==> src/rtl/fifo_wr_arbiter.sv <==
// rtl/fifo_wr_arbiter.sv - round-robin write-port arbiter in front of sync_fifo
//
// Purpose:
//   Lets NUM_REQ producers share the single write port of sync_fifo. A
//   decision is taken at a rising edge when a request is pending and the
//   FIFO is not full. The write pulse (gnt/fifo_wr_en/fifo_data_in) appears
//   one cycle later and lasts one cycle. No decision is taken during that
//   cycle, so fifo_full already reflects the previous write at the next
//   decision. All outputs are registered.
//
// Optional feature:
//   FIFO_ARB_FIXED_PRIO_EN - when defined, req_i[0] always has highest
//   priority and the round-robin pointer register is removed.
//
// Ports:
//   clk_i          system clock, rising edge
//   reset_i        asynchronous active-high reset
//   req_i          per-producer request level, held until its grant
//   req_data_i     packed producer data, slice i = [i*DATA_W +: DATA_W]
//   fifo_full_i    full flag from sync_fifo
//   gnt_o          one-hot single-cycle grant pulse
//   fifo_wr_en_o   write strobe to sync_fifo
//   fifo_data_in_o write data to sync_fifo
//   stall_o        request pending while the FIFO is full
//   wr_count_o     wrapping count of accepted writes

module fifo_wr_arbiter #(
  parameter int NUM_REQ = 2,
  parameter int DATA_W  = 4,
  parameter int WCNT_W  = 8
) (
  input  logic                      clk_i,
  input  logic                      reset_i,
  input  logic [NUM_REQ-1:0]        req_i,
  input  logic [NUM_REQ*DATA_W-1:0] req_data_i,
  input  logic                      fifo_full_i,
  output logic [NUM_REQ-1:0]        gnt_o,
  output logic                      fifo_wr_en_o,
  output logic [DATA_W-1:0]         fifo_data_in_o,
  output logic                      stall_o,
  output logic [WCNT_W-1:0]         wr_count_o
);

  // NUM_REQ is limited to 2..4, so one or two pointer bits suffice.
  localparam int PTR_W = (NUM_REQ > 2) ? 2 : 1;

  typedef enum logic [1:0] {
    IDLE  = 2'd0,
    GRANT = 2'd1,
    STALL = 2'd2
  } state_t;

  state_t             state_q;
  logic [PTR_W-1:0]   ptr;
  logic [PTR_W-1:0]   scan_idx;
  logic [PTR_W-1:0]   win_idx;
  logic               found;
  logic               any_req;
  logic               do_grant;
  logic [NUM_REQ-1:0] gnt_d;
  logic [DATA_W-1:0]  data_d;

`ifdef FIFO_ARB_FIXED_PRIO_EN
  assign ptr = '0;
`else
  logic [PTR_W-1:0] ptr_q;
  logic [PTR_W-1:0] ptr_d;

  assign ptr   = ptr_q;
  // Pointer moves to the port just after the winner, wrapping at NUM_REQ-1.
  assign ptr_d = (int'(win_idx) == NUM_REQ - 1) ? '0 : win_idx + 1'b1;

  always_ff @(posedge clk_i or posedge reset_i) begin
    if (reset_i) begin
      ptr_q <= '0;
    end else if (do_grant) begin
      ptr_q <= ptr_d;
    end
  end
`endif

  // Winner = first set request scanning upward from the pointer with wrap.
  always_comb begin
    any_req  = |req_i;
    found    = 1'b0;
    win_idx  = '0;
    scan_idx = '0;
    for (int k = 0; k < NUM_REQ; k++) begin
      scan_idx = PTR_W'((int'(ptr) + k) % NUM_REQ);
      if (!found && req_i[scan_idx]) begin
        found   = 1'b1;
        win_idx = scan_idx;
      end
    end
  end

  // Decode the winner with constant indices only.
  always_comb begin
    gnt_d  = '0;
    data_d = '0;
    for (int k = 0; k < NUM_REQ; k++) begin
      if (win_idx == PTR_W'(k)) begin
        gnt_d[k] = 1'b1;
        data_d   = req_data_i[k*DATA_W +: DATA_W];
      end
    end
  end

  // IDLE and STALL arbitrate identically; GRANT is the mandatory gap cycle.
  assign do_grant = ((state_q == IDLE) || (state_q == STALL)) &&
                    any_req && !fifo_full_i;

  always_ff @(posedge clk_i or posedge reset_i) begin
    if (reset_i) begin
      state_q        <= IDLE;
      gnt_o          <= '0;
      fifo_wr_en_o   <= 1'b0;
      fifo_data_in_o <= '0;
      stall_o        <= 1'b0;
      wr_count_o     <= '0;
    end else begin
      case (state_q)
        IDLE, STALL: begin
          if (do_grant) begin
            state_q        <= GRANT;
            gnt_o          <= gnt_d;
            fifo_wr_en_o   <= 1'b1;
            fifo_data_in_o <= data_d;
            stall_o        <= 1'b0;
            wr_count_o     <= wr_count_o + 1'b1;
          end else if (any_req) begin
            state_q      <= STALL;
            gnt_o        <= '0;
            fifo_wr_en_o <= 1'b0;
            stall_o      <= 1'b1;
          end else begin
            state_q      <= IDLE;
            gnt_o        <= '0;
            fifo_wr_en_o <= 1'b0;
            stall_o      <= 1'b0;
          end
        end
        GRANT: begin
          state_q      <= IDLE;
          gnt_o        <= '0;
          fifo_wr_en_o <= 1'b0;
          stall_o      <= 1'b0;
        end
        default: begin
          state_q      <= IDLE;
          gnt_o        <= '0;
          fifo_wr_en_o <= 1'b0;
          stall_o      <= 1'b0;
        end
      endcase
    end
  end

endmodule

==> config.mk <==
export PLATFORM = asap7
export DESIGN_NAME = fifo_wr_arbiter
export DESIGN_NICKNAME = d
export VERILOG_FILES = /design/src/rtl/fifo_wr_arbiter.sv
export SDC_FILE = /design/constraint.sdc
export NUM_CORES = 1
export LEC_CHECK = 0
export CAP_MARGIN = 20
export CORE_MARGIN = 0.5
export CORE_UTILIZATION = 40
export CORNER = TC
export CTS_BUF_LIST = BUFx16f_ASAP7_75t_R
export DETAILED_ROUTE_END_ITERATION = 6
export DONT_BUFFER_PORTS = 1
export PLACE_DENSITY_LB_ADDON = 0.25
export SKIP_LAST_GASP = 1
export SYNTH_ARGS = -nofsm -noshare
export SYNTH_HDL_FRONTEND = slang
export SYNTH_SLANG_ARGS = --single-unit
==> constraint.sdc <==
# times in ps, capacitances in fF
create_clock -name clk_i -period 290 [get_ports clk_i]
set_clock_uncertainty 20 [all_clocks]
set_input_delay 58 -clock clk_i [delete_from_list [all_inputs] [get_ports clk_i]]
set_output_delay 58 -clock clk_i [all_outputs]
set_load 2 [all_outputs]
# [Word-level counts from Yosys, hierarchy flattened]
# Index checks and enable logic that the tools add are counted.
[classes] order_cmp=2 add_sub_neg=3 mux=21 eq_ne=1 reduce_logical=10
[op_table] cell="two-way mux 1 bit" n=15
[op_table] cell="two-way mux 2 bit" n=5
[op_table] cell="adder 8 x 1 -> 8 bit, second input constant" n=1
[op_table] cell="less-than comparator 1 x 2 -> 1 bit, second input constant" n=2
[op_table] cell="two-way mux 4 bit" n=1
[op_table] cell="OR reduction 2 bit" n=2
[op_table] cell="logical AND 1 bit" n=3
[op_table] cell="adder 1 bit, second input constant" n=2
[op_table] cell="equality test 2 bit, second input constant" n=1
[op_table] cell="zero test 1 bit" n=2
[op_table] cell="zero test 2 bit" n=1
[op_table] cell="AND reduction 2 bit" n=1
[op_table] cell="logical OR 1 bit" n=1
[totals] output_inout_bits=16 reg_bits=19 word_cells=44

# [Logic depth before layout (Yosys ltp)]
# Gate-level depths: netlist of the first run.
[depth] word_depth=9 depth_mapped=5

# [Least setup slack after synthesis of the first run]
# OpenSTA, ideal clock, no wires.
[synth_path] path_type="register -> register" startpoint="register wr_count_o[1]" endpoint="register wr_count_o[7]" path_stages_with_launch=5 arrival_time_ps=205.5 required_time_ps=243.8 slack_ps=38.4 path_buffers=0 path_cell_list="DFFASRHQNx1 -> OR3x1 -> OR5x1 -> OR3x1 -> XNOR2x1"
[synth_between] elab_chain_cells=1
[synth_rtl] item="from (decl)" line_no="41" source="output logic [WCNT_W-1:0] wr_count_o"
[synth_rtl] item="from (signal assigned)" line_no="130" source="wr_count_o <= wr_count_o + 1'b1;"
[synth_rtl] item="adder 8 x 1 -> 8 bit" line_no="130"
# Every way passes these cells.
# A chain may end at the register's enable or synchronous reset.

# [Worst setup path in the final report of the first run]
# Same ends and word-level chain as after synthesis.

==> results of run 1 <==
==> worst min-delay path by stage <==
stage	endpoint	slack, ps	depth (start not counted)
final	fifo_data_in_o[0]$_DFFE_PP0P_	19	1
after global routing	stall_o$_DFF_PP0_	18	1
after CTS	stall_o$_DFF_PP0_	19	1
after floorplan	ptr$_DFFE_PP0P_	38	1
after global placement	ptr$_DFFE_PP0P_	40	1
after detailed placement	ptr$_DFFE_PP0P_	40	1
==> state kept, by name (all words and copies together), names as in the netlist <==
signal,cells
wr_count_o,8
fifo_data_in_o,4
gnt_o,2
ptr,1
stall_o,1
state_q,1
==> report_power, final <==
group	switching (mW)	internal, mW
registers	0.0119	0.0836
logic	0.0336	0.0277
clock network	0.0276	0.0724
==> stage by stage <==
stage	cell area, µm²	total power, mW	hold WS, ps	utilization	setup slack (ps)
global route	14.2	0.265	17.9	0.524	30.5
floorplan	12.2	0.153	38.5	-	38.4
finish	14.2	0.257	18.9	0.524	35.6
CTS	14.2	0.258	18.9	0.524	35.1
global placement	13.2	0.157	40.2	0.486	34.4
detailed placement	13.2	0.158	40.5	0.486	30.3
==> worst max-delay path: stages (launching register included) <==
cell,delay [ps]
DFFASRHQNx1_ASAP7_75t_R,67
OR3x1_ASAP7_75t_R,37
OR5x1_ASAP7_75t_R,58
OR3x1_ASAP7_75t_R,39
XNOR2x1_ASAP7_75t_R,14
==> cell usage after synthesis (all sizes together) <==
cell type,instances
INV,18
DFFASRHQN,17
XNOR2,7
AND2,6
OR3,5
AO221,4
OA21,4
NAND2,2
OAI21,2
OR2,2
AOI21,1
BUF,1
NOR2,1
OA211,1
OR5,1
TIEHI,1
==> layer usage <==
layer | track usage | part of all wire | vias to the layer above | routed length, µm
M1 | - | - | 247 | -
M2 | 0.117 | 0.36 | 357 | 60
M3 | 0.0983 | 0.44 | 53 | 74
M4 | 0.0238 | 0.077 | 23 | 13
M5 | 0.0446 | 0.11 | 0 | 19
M6 | 0 | 0 | 0 | 0
M7 | 0 | 0 | - | 0
==> area by class of cell <==
class	instances	area [µm²]
sequential	17	6.44
fill	148	12.9
clock inverter	1	0.0583
tap	38	1.11
tie	17	0.744
multi-input combinational	36	4.11
clock buffer	3	0.962
inverter	18	0.787
==> cells by family (layout without fill, tap and decap cells) <==
group,count (synthesis),in the layout,synth area share
flip-flops,17,17,0.562
AND/OR/NAND/NOR,17,17,0.132
AO/OA/AOI/OAI,12,12,0.127
other,1,17,0.00382
buffers and inverters,19,22,0.0751
XOR/XNOR,7,7,0.0992
==> results.md, run 1 <==
* Detailed-router iteration count before antenna repair at 3
* Total of buffers placed on input and output ports at 0
* X dimension of the die at 6.35 µm
* Setup TNS at 0 ps
* Maximum number of pins on one net before global-route repair at 18
* Level count of the clock H-tree at 1
* Final hold violation count at 0
* Worst Hold Class: in2async
* Number of max-slew violations in the final report at 0
* Number of distinct library cell variants in the gate-level netlist after synthesis at 17
* ANT nets after route at 0
* Synthesis-to-finish area growth at 24.0%
* Total setup violations reported at the end of the flow at 0
* Number of design-rule violations left by the first detailed-router iteration at 13
* Clock-pin transition on the worst setup and hold timing paths at 10 ps
* Number of antenna cells inserted at 0
* Path depth of the worst reg2reg path at 4
* Sequential element share of the synthesized area at 0.562
* Post-synth top area share at 0.562
* Kind of start point of the critical path: register
* Wire length of the first global-routing pass at 281 µm
* Run status: complete, no violations
* Leakage power at 8.73 nW
* Critical Path Sink: wr_count_o[7]$_DFFE_PP0P_
* Cell types with the largest area share after synthesis: DFFASRHQNx1_ASAP7_75t_R, XNOR2x2_ASAP7_75t_R, INVx1_ASAP7_75t_R, AO221x1_ASAP7_75t_R, AND2x2_ASAP7_75t_R
* Synth warnings at 1
* Vertical die dimension at 6.35 µm
* Clock latency of the later-clocked register in the worst-skew pair at 36 ps
* Critical path capture point type: register
* Maximum clock frequency at 3930 MHz
* Launch instance of the worst register-to-register path: wr_count_o[1]$_DFFE_PP0P_
* Average cell area after synthesis at 0.157 µm²
* Clock tree sinks at 17
* Number of DRC violations after detailed routing at 0
* Placer Congestion at 0.471
* HPWL Detailed at 133 µm
* Num ports at 29
* Critical Path Source: wr_count_o[1]$_DFFE_PP0P_
* Max Fanout on Critical Path at 4
* Vias after detailed routing at 680
* Setup repair after global routing missed its margin: no
* Number of cells produced by synthesis at 73
* Data arrival time of the critical path at 250 ps
* Area inside the core boundary at 27.1 µm²
* Fraction of layout instances using a drive strength above 1 at 0.250
* Die Outline Area at 40.3 µm²
* Maximum count of clock buffers along a single path at 2
* Setup slack of the most critical reg-to-reg path at 36 ps
* Peak supply drop at 8.20 mV
* Slew at the pin closest to its max-slew limit at 141 ps
* Areal power density over the cells at 18,100 nW/µm²
* Net count reported at finish at 106
* Overflow left after global routing at 0
* Max transition margin at 0.559
* Tot GR Track Use at 0.0566
* Type of the worst setup path: reg2reg
* Initial core utilization at 0.422
* Tcrit/Tclk final at 0.877
* #FFs+latches synth at 17
* Placed cell count at 126
* Clock tree from TritonCTS: built
* Buffer count from post-CTS setup fixing at 0
* Vias in the first global route at 656
* Clock tree root driver cell: BUFx16f_ASAP7_75t_R
* Layout Cells excl Fill at 130
* Routed WL at 168 µm
* Cell taking the most area after synthesis: DFFASRHQNx1_ASAP7_75t_R
* Most common cell after layout, fill and taps aside: INVx1_ASAP7_75t_R
* Most frequent cells in the layout: INVx1_ASAP7_75t_R, DFFASRHQNx1_ASAP7_75t_R, TIEHIx1_ASAP7_75t_R, AND2x2_ASAP7_75t_R, XNOR2x2_ASAP7_75t_R
* Cell area after synthesis at 11.5 µm²
* Endpoint of the worst register-to-register path: wr_count_o[7]$_DFFE_PP0P_
* Placement row count at 19
* CTS hold repair buffers at 0
* Req. time, crit path at 286 ps
* Detail-routed via count per cell at 5.23
* Maximum capacitance violations at 0
* Shortest period the worst path allows at 254 ps
* Drt wl/cell at 1.29 µm
* Total of cells resized after clock tree synthesis at 0
* Number of buffers created by CTS at 3
Note: power is estimated with default switching activity, not from simulation.
==> inputs of run 2 (changes only) <==
clock period = 240 ps   (was 290 ps; I/O delays follow)
==> results.md, run 2 (synthesis gave the netlist of run 1 again) <==
* Maximum capacitance violations at 0 (unchanged)
* Routed WL at 170 µm (was 168 µm)
* Most flop-heavy register: wr_count_o (unchanged)
* Req. time, crit path at 239 ps (was 286 ps)
* Number of buffers created by CTS at 3 (unchanged)
* Drt wl/cell at 1.26 µm (was 1.29 µm)
* Clock tree from TritonCTS: built (unchanged)
* Num ports at 29 (unchanged)
* Critical path capture point type: register (unchanged)
* Share of total power in combinational logic at 0.274 (was 0.239)
* Area inside the core boundary at 27.1 µm² (unchanged)
* Slowest cell on crit path: DFFASRHQNx1_ASAP7_75t_R (unchanged)
* Setup TNS at 0 ps (unchanged)
* Part of the power in the clock network at 0.372 (was 0.389)
* Biggest regs: wr_count_o (8), fifo_data_in_o (4), gnt_o (2) (unchanged)
* Final WS setup at 4.13 ps (was 35.6 ps)
* Total setup violations reported at the end of the flow at 0 (unchanged)
* Flip-flop count of the largest register after layout at 8 (unchanged)
* Worst Hold Class: in2async (unchanged)
* Maximum clock frequency at 4240 MHz (was 3930 MHz)
* Placement row count at 19 (unchanged)
* Die Outline Area at 40.3 µm² (unchanged)
* Critical Path Max Stage Delay at 59 ps (was 67 ps)
* Total of cells resized after clock tree synthesis at 0 (unchanged)
* Critical-path cell list: OR3x1, OR5x1, BUFx3, OAI21x1, AND2x2 (was OR3x1, OR5x1, OR3x1, XNOR2x1)
* Tcrit/Tclk final at 0.983 (was 0.877)
* Detailed-router iteration count before antenna repair at 3 (unchanged)
* Kind of cell with the highest combined delay on the critical path: simple AND/OR/NAND/NOR gates (unchanged)
* Number of antenna cells inserted at 0 (unchanged)
* Cell-internal power at 231 µW (was 184 µW)
* Maximum number of pins on one net before global-route repair at 18 (unchanged)
* Clock-pin transition on the worst setup and hold timing paths at 9 ps (was 10 ps)
* Overflow left after global routing at 0 (unchanged)
* Max transition margin at 0.567 (was 0.559)
* Most common cell after layout, fill and taps aside: INVx1_ASAP7_75t_R (unchanged)
* Clock tree root driver cell: BUFx16f_ASAP7_75t_R (unchanged)
* Most frequent cells in the layout: INVx1_ASAP7_75t_R, DFFASRHQNx1_ASAP7_75t_R, TIEHIx1_ASAP7_75t_R, AND2x2_ASAP7_75t_R, XNOR2x2_ASAP7_75t_R (unchanged)
* Vertical die dimension at 6.35 µm (unchanged)
* Shortest period the worst path allows at 236 ps (was 254 ps)
* Type of the worst setup path: reg2reg (unchanged)
* Peak supply drop at 9.48 mV (was 8.20 mV)
* Net switching power figure at 89.7 µW (was 73.1 µW)
* Number of DRC violations after detailed routing at 0 (unchanged)
* WP buf/inv at 1 (was 0)
* Vias after detailed routing at 704 (was 680)
* Final instance area at 14.6 µm² (was 14.2 µm²)
* Run status: complete, no violations (unchanged)
* Wire length of the first global-routing pass at 287 µm (was 281 µm)
* Synthesis-to-finish area growth at 27.7% (was 24.0%)
* Kind of start point of the critical path: register (unchanged)
* Placer Congestion at 0.478 (was 0.471)
* Total of buffers placed on input and output ports at 0 (unchanged)
* Number of design-rule violations left by the first detailed-router iteration at 13 (unchanged)
* Number of max-slew violations in the final report at 0 (unchanged)
* Leakage power at 9.35 nW (was 8.73 nW)
* Switching part of the total at 0.279 (was 0.285)
* Slew at the pin closest to its max-slew limit at 139 ps (was 141 ps)
* Final hold violation count at 0 (unchanged)
* Tot GR Track Use at 0.0565 (was 0.0566)
* Max Fanout on Critical Path at 2 (was 4)
* Clock tree sinks at 17 (unchanged)
* Detail-routed via count per cell at 5.21 (was 5.23)
* Area of all sequential standard cells at 6.44 µm² (unchanged)
* Level count of the clock H-tree at 1 (unchanged)
* Areal power density over the cells at 21,900 nW/µm² (was 18,100 nW/µm²)
* Area occupied by multi-input gates at 4.11 µm² (unchanged)
* ANT nets after route at 0 (unchanged)
* Initial core utilization at 0.422 (unchanged)
* X dimension of the die at 6.35 µm (unchanged)
* Fraction of layout instances using a drive strength above 1 at 0.278 (was 0.250)
* HPWL Detailed at 138 µm (was 133 µm)
* Clock latency of the later-clocked register in the worst-skew pair at 35 ps (was 36 ps)
* Vias in the first global route at 703 (was 656)
* Setup repair after global routing missed its margin: yes (was no)
* Post-DP Area at 13.5 µm² (was 13.2 µm²)
* Net count reported at finish at 111 (was 106)
* Number of inserted filler cells in the final layout at 140 (was 148)
* Data arrival time of the critical path at 235 ps (was 250 ps)
* Maximum count of clock buffers along a single path at 2 (unchanged)
* Share of power burned in registers at 0.354 (was 0.372)
* Worst setup slack after placement at 1.72 ps (was 30.3 ps)
run 2: cell types whose count changed in the layout (fill, tap and decap cells not counted):
| cell | before | now |
|---|---|---|
| INVx2_ASAP7_75t_R | 1 | 0 |
| INVx1_ASAP7_75t_R | 18 | 19 |
| BUFx3_ASAP7_75t_R | 0 | 5 |
run 2: layout make-up:
class / instances / share of cell area
clock inverters: 1 / 0.00299
well taps: 38 / 0.0757
flip-flops and latches: 17 / 0.440
tie cells: 17 / 0.0508
inverters: 18 / 0.0538
clock buffers: 3 / 0.0657
repair buffers: 5 / 0.0299
multi-input cells: 36 / 0.281
run 2: layer usage:
layer  wire (µm)  track usage
M4            12       0.0279
M5            18       0.0372
M6             0            0
M2            64        0.111
M3            74        0.105
M7             0            0
run 2: per-stage QoR:
step	hold WS, ps	power [mW]	std cells	utilization
3_5_place_dp	41.8	0.200	130	0.499
6_report	8.42	0.321	135	0.539
2_1_floorplan	38.5	0.184	89	-
4_1_cts	8.99	0.319	134	0.536
5_1_grt	8.72	0.332	135	0.539
3_3_place_gp	40.5	0.198	130	0.499
run 2: what timing repair did:
action	CTS	global route
setup buffers	0	1
setup endpoints to repair	0	1
hold buffers	0	0
run 2: final timing paths:
kind,startpoint,end,slack (ps),depth (start not counted)
max in group asynchronous,reset_i,ptr$_DFFE_PP0P_,167,1
setup reg to reg,wr_count_o[2]$_DFFE_PP0P_,wr_count_o[6]$_DFFE_PP0P_,4,5
min in group clk_i,req_i[0],stall_o$_DFF_PP0_,9,1
hold / removal,reset_i,wr_count_o[6]$_DFFE_PP0P_,8,1
setup / recovery,wr_count_o[2]$_DFFE_PP0P_,wr_count_o[6]$_DFFE_PP0P_,4,5
hold reg to reg,ptr$_DFFE_PP0P_,ptr$_DFFE_PP0P_,41,1
run 2: power groups by stage:
stage	Clock (mW)	Combinational, mW	Sequential (mW)
5_1_grt	0.124	0.0928	0.115
3_3_place_gp	0	0.0840	0.114
4_1_cts	0.120	0.0852	0.114
2_1_floorplan	0	0.0696	0.115
6_report	0.119	0.0880	0.113
3_5_place_dp	0	0.0847	0.115
==> inputs of run 3 (changes only) <==
PLACE_DENSITY_LB_ADDON = 0.05   (was 0.25)
RECOVER_POWER = 100   (was default)
==> results.md, run 3 (synthesis gave the netlist of run 1 again) <==
* Final WS setup at 4.84 ps (was 4.13 ps)
* Type of the worst setup path: reg2reg (unchanged)
* Req. time, crit path at 239 ps (about the same)
* Worst Hold Class: in2async (unchanged)
* Biggest regs: wr_count_o (8), fifo_data_in_o (4), gnt_o (2) (unchanged)
* Die Outline Area at 40.3 µm² (unchanged)
* M3 Wirelength at 71 µm (was 74 µm)
* Number of buffers created by CTS at 3 (unchanged)
* WP buf/inv at 1 (unchanged)
* Placement row count at 19 (unchanged)
* Maximum clock frequency at 4250 MHz (was 4240 MHz)
* Number of max-slew violations in the final report at 0 (unchanged)
* Detail-routed via count per cell at 4.97 (was 5.21)
* Slew at the pin closest to its max-slew limit at 137 ps (was 139 ps)
* ANT nets after route at 0 (unchanged)
* Areal power density over the cells at 21,900 nW/µm² (about the same)
* Part of the power in the clock network at 0.373 (was 0.372)
* Num ports at 29 (unchanged)
* Flip-flop count of the largest register after layout at 8 (unchanged)
* Run status: complete, no violations (unchanged)
* Kind of cell with the highest combined delay on the critical path: simple AND/OR/NAND/NOR gates (unchanged)
* Cell-internal power at 231 µW (about the same)
* Drt wl/cell at 1.21 µm (was 1.26 µm)
* Most frequent cells in the layout: INVx1_ASAP7_75t_R, DFFASRHQNx1_ASAP7_75t_R, TIEHIx1_ASAP7_75t_R, AND2x2_ASAP7_75t_R, XNOR2x2_ASAP7_75t_R (unchanged)
* Launch instance of the worst register-to-register path: wr_count_o[2]$_DFFE_PP0P_ (unchanged)
* Critical path capture point type: register (unchanged)
* X dimension of the die at 6.35 µm (unchanged)
* Tot GR Track Use at 0.0533 (was 0.0565)
* Shortest period the worst path allows at 235 ps (was 236 ps)
* Clock tree sinks at 17 (unchanged)
* Total setup violations reported at the end of the flow at 0 (unchanged)
* Share of total power in combinational logic at 0.274 (about the same)
* Clock latency of the later-clocked register in the worst-skew pair at 35 ps (about the same)
* Fraction of layout instances using a drive strength above 1 at 0.278 (unchanged)
* Setup slack of the most critical reg-to-reg path at 5 ps (was 4 ps)
* Leakage power at 9.30 nW (was 9.35 nW)
* Detailed-routing wirelength on M2 at 66 µm (was 64 µm)
* Path depth of the worst reg2reg path at 5 (unchanged)
* Slowest cell on crit path: DFFASRHQNx1_ASAP7_75t_R (unchanged)
* Tcrit/Tclk final at 0.980 (was 0.983)
* Share of power burned in registers at 0.354 (about the same)
* Total of buffers placed on input and output ports at 0 (unchanged)
* CTS hold repair buffers at 0 (unchanged)
* Detailed-router iteration count before antenna repair at 3 (unchanged)
* Most flop-heavy register: wr_count_o (unchanged)
* Maximum count of clock buffers along a single path at 2 (unchanged)
* Initial core utilization at 0.422 (unchanged)
* Wire length of the first global-routing pass at 274 µm (was 287 µm)
* Number of antenna cells inserted at 0 (unchanged)
* Final instance area at 14.6 µm² (about the same)
* Maximum capacitance violations at 0 (unchanged)
* Total of cells resized after clock tree synthesis at 0 (unchanged)
* Data arrival time of the critical path at 234 ps (was 235 ps)
* Level count of the clock H-tree at 1 (unchanged)
* Kind of start point of the critical path: register (unchanged)
* Number of design-rule violations left by the first detailed-router iteration at 16 (was 13)
* Wire length on M4 at 12 µm (unchanged)
* Overflow left after global routing at 0 (unchanged)
* Max Fanout on Critical Path at 2 (unchanged)
* Final hold violation count at 0 (unchanged)
* Clock-pin transition on the worst setup and hold timing paths at 9 ps (about the same)
* Most common cell after layout, fill and taps aside: INVx1_ASAP7_75t_R (unchanged)
* Worst setup slack after placement at 2.01 ps (was 1.72 ps)
* Critical Path Max Stage Delay at 59 ps (about the same)
* Routed WL at 163 µm (was 170 µm)
* Vias after detailed routing at 671 (was 704)
* HPWL Detailed at 134 µm (was 138 µm)
* Post-DP Area at 13.5 µm² (unchanged)
* Net switching power figure at 89.1 µW (was 89.7 µW)
* Clock tree from TritonCTS: built (unchanged)
* Endpoint of the worst register-to-register path: wr_count_o[6]$_DFFE_PP0P_ (unchanged)
* Area inside the core boundary at 27.1 µm² (unchanged)
* Placer Congestion at 0.493 (was 0.478)
* Max transition margin at 0.572 (was 0.567)
* Utilization after layout at 0.539 (about the same)
* Vias in the first global route at 649 (was 703)
* Setup repair after global routing missed its margin: yes (unchanged)
* Clock tree root driver cell: BUFx16f_ASAP7_75t_R (unchanged)
* Vertical die dimension at 6.35 µm (unchanged)
* Number of DRC violations after detailed routing at 0 (unchanged)
* Critical-path cell list: OR3x1, OR5x1, BUFx3, OAI21x1, AND2x2 (unchanged)
* Net count reported at finish at 111 (unchanged)
* Synthesis-to-finish area growth at 27.6% (was 27.7%)
* Maximum number of pins on one net before global-route repair at 18 (unchanged)
* Peak supply drop at 11.1 mV (was 9.48 mV)
* Switching part of the total at 0.278 (was 0.279)
[run 3: cell count changes in the layout (fill, tap and decap cells not counted)]
cell | previous run | this run
BUFx3_ASAP7_75t_R | 5 | 4
BUFx2_ASAP7_75t_R | 0 | 1
[run 3: stage by stage]
| stage | hold WS [ps] | power (mW) | cells | TNS, ps |
|---|---|---|---|---|
| after floorplan | 38.5 | 0.184 | 89 | -9.08 |
| after global placement | 40.0 | 0.199 | 130 | 0 |
| after detailed placement | 41.2 | 0.199 | 130 | 0 |
| after CTS | 9.18 | 0.319 | 134 | 0 |
| after global routing | 8.68 | 0.330 | 135 | -3.50 |
| final | 7.76 | 0.320 | 135 | 0 |
[run 3: worst max-delay path by stage]
stage                     slack, ps                         to                       from  cells past startpoint
after floorplan                  -8  wr_count_o[7]$_DFFE_PP0P_  wr_count_o[1]$_DFFE_PP0P_                      4
after global placement            5  wr_count_o[7]$_DFFE_PP0P_  wr_count_o[3]$_DFFE_PP0P_                      4
after detailed placement          2  wr_count_o[7]$_DFFE_PP0P_  wr_count_o[1]$_DFFE_PP0P_                      4
after CTS                         3  wr_count_o[6]$_DFFE_PP0P_  wr_count_o[1]$_DFFE_PP0P_                      5
after global routing             -4  wr_count_o[6]$_DFFE_PP0P_  wr_count_o[2]$_DFFE_PP0P_                      5
final                             5  wr_count_o[6]$_DFFE_PP0P_  wr_count_o[2]$_DFFE_PP0P_                      5
[run 3: layout make-up]
class	count	area, µm²
fill	155	12.5
sequential	17	6.44
multi-input combinational	36	4.11
tap	38	1.11
clock buffer	3	0.962
inverter	18	0.787
tie	17	0.744
timing repair buffer	5	0.423
clock inverter	1	0.0437
[run 3: power by group through the flow]
stage,registers (mW),clock network (mW),logic [mW]
after floorplan,0.115,0,0.0696
after global placement,0.114,0,0.0844
after detailed placement,0.115,0,0.0846
after CTS,0.114,0.121,0.0851
after global routing,0.114,0.123,0.0924
final,0.113,0.119,0.0876
[run 3: what timing repair did]
| action | 4_1_cts | 5_1_grt |
|---|---|---|
| endpoints found under the setup margin | 0 | 1 |
| endpoints found under the hold margin | 0 | 0 |
| setup buffers | 0 | 1 |
[run 3: routing by layer]
metal  vias to the layer above  track usage  part of all wire
M1                         256            -                 -
M2                         358        0.124              0.40
M3                          34       0.0928              0.44
M4                          23       0.0248             0.074
M5                           0       0.0255             0.086
M6                           0            0                 0
M7                           -            0                 0
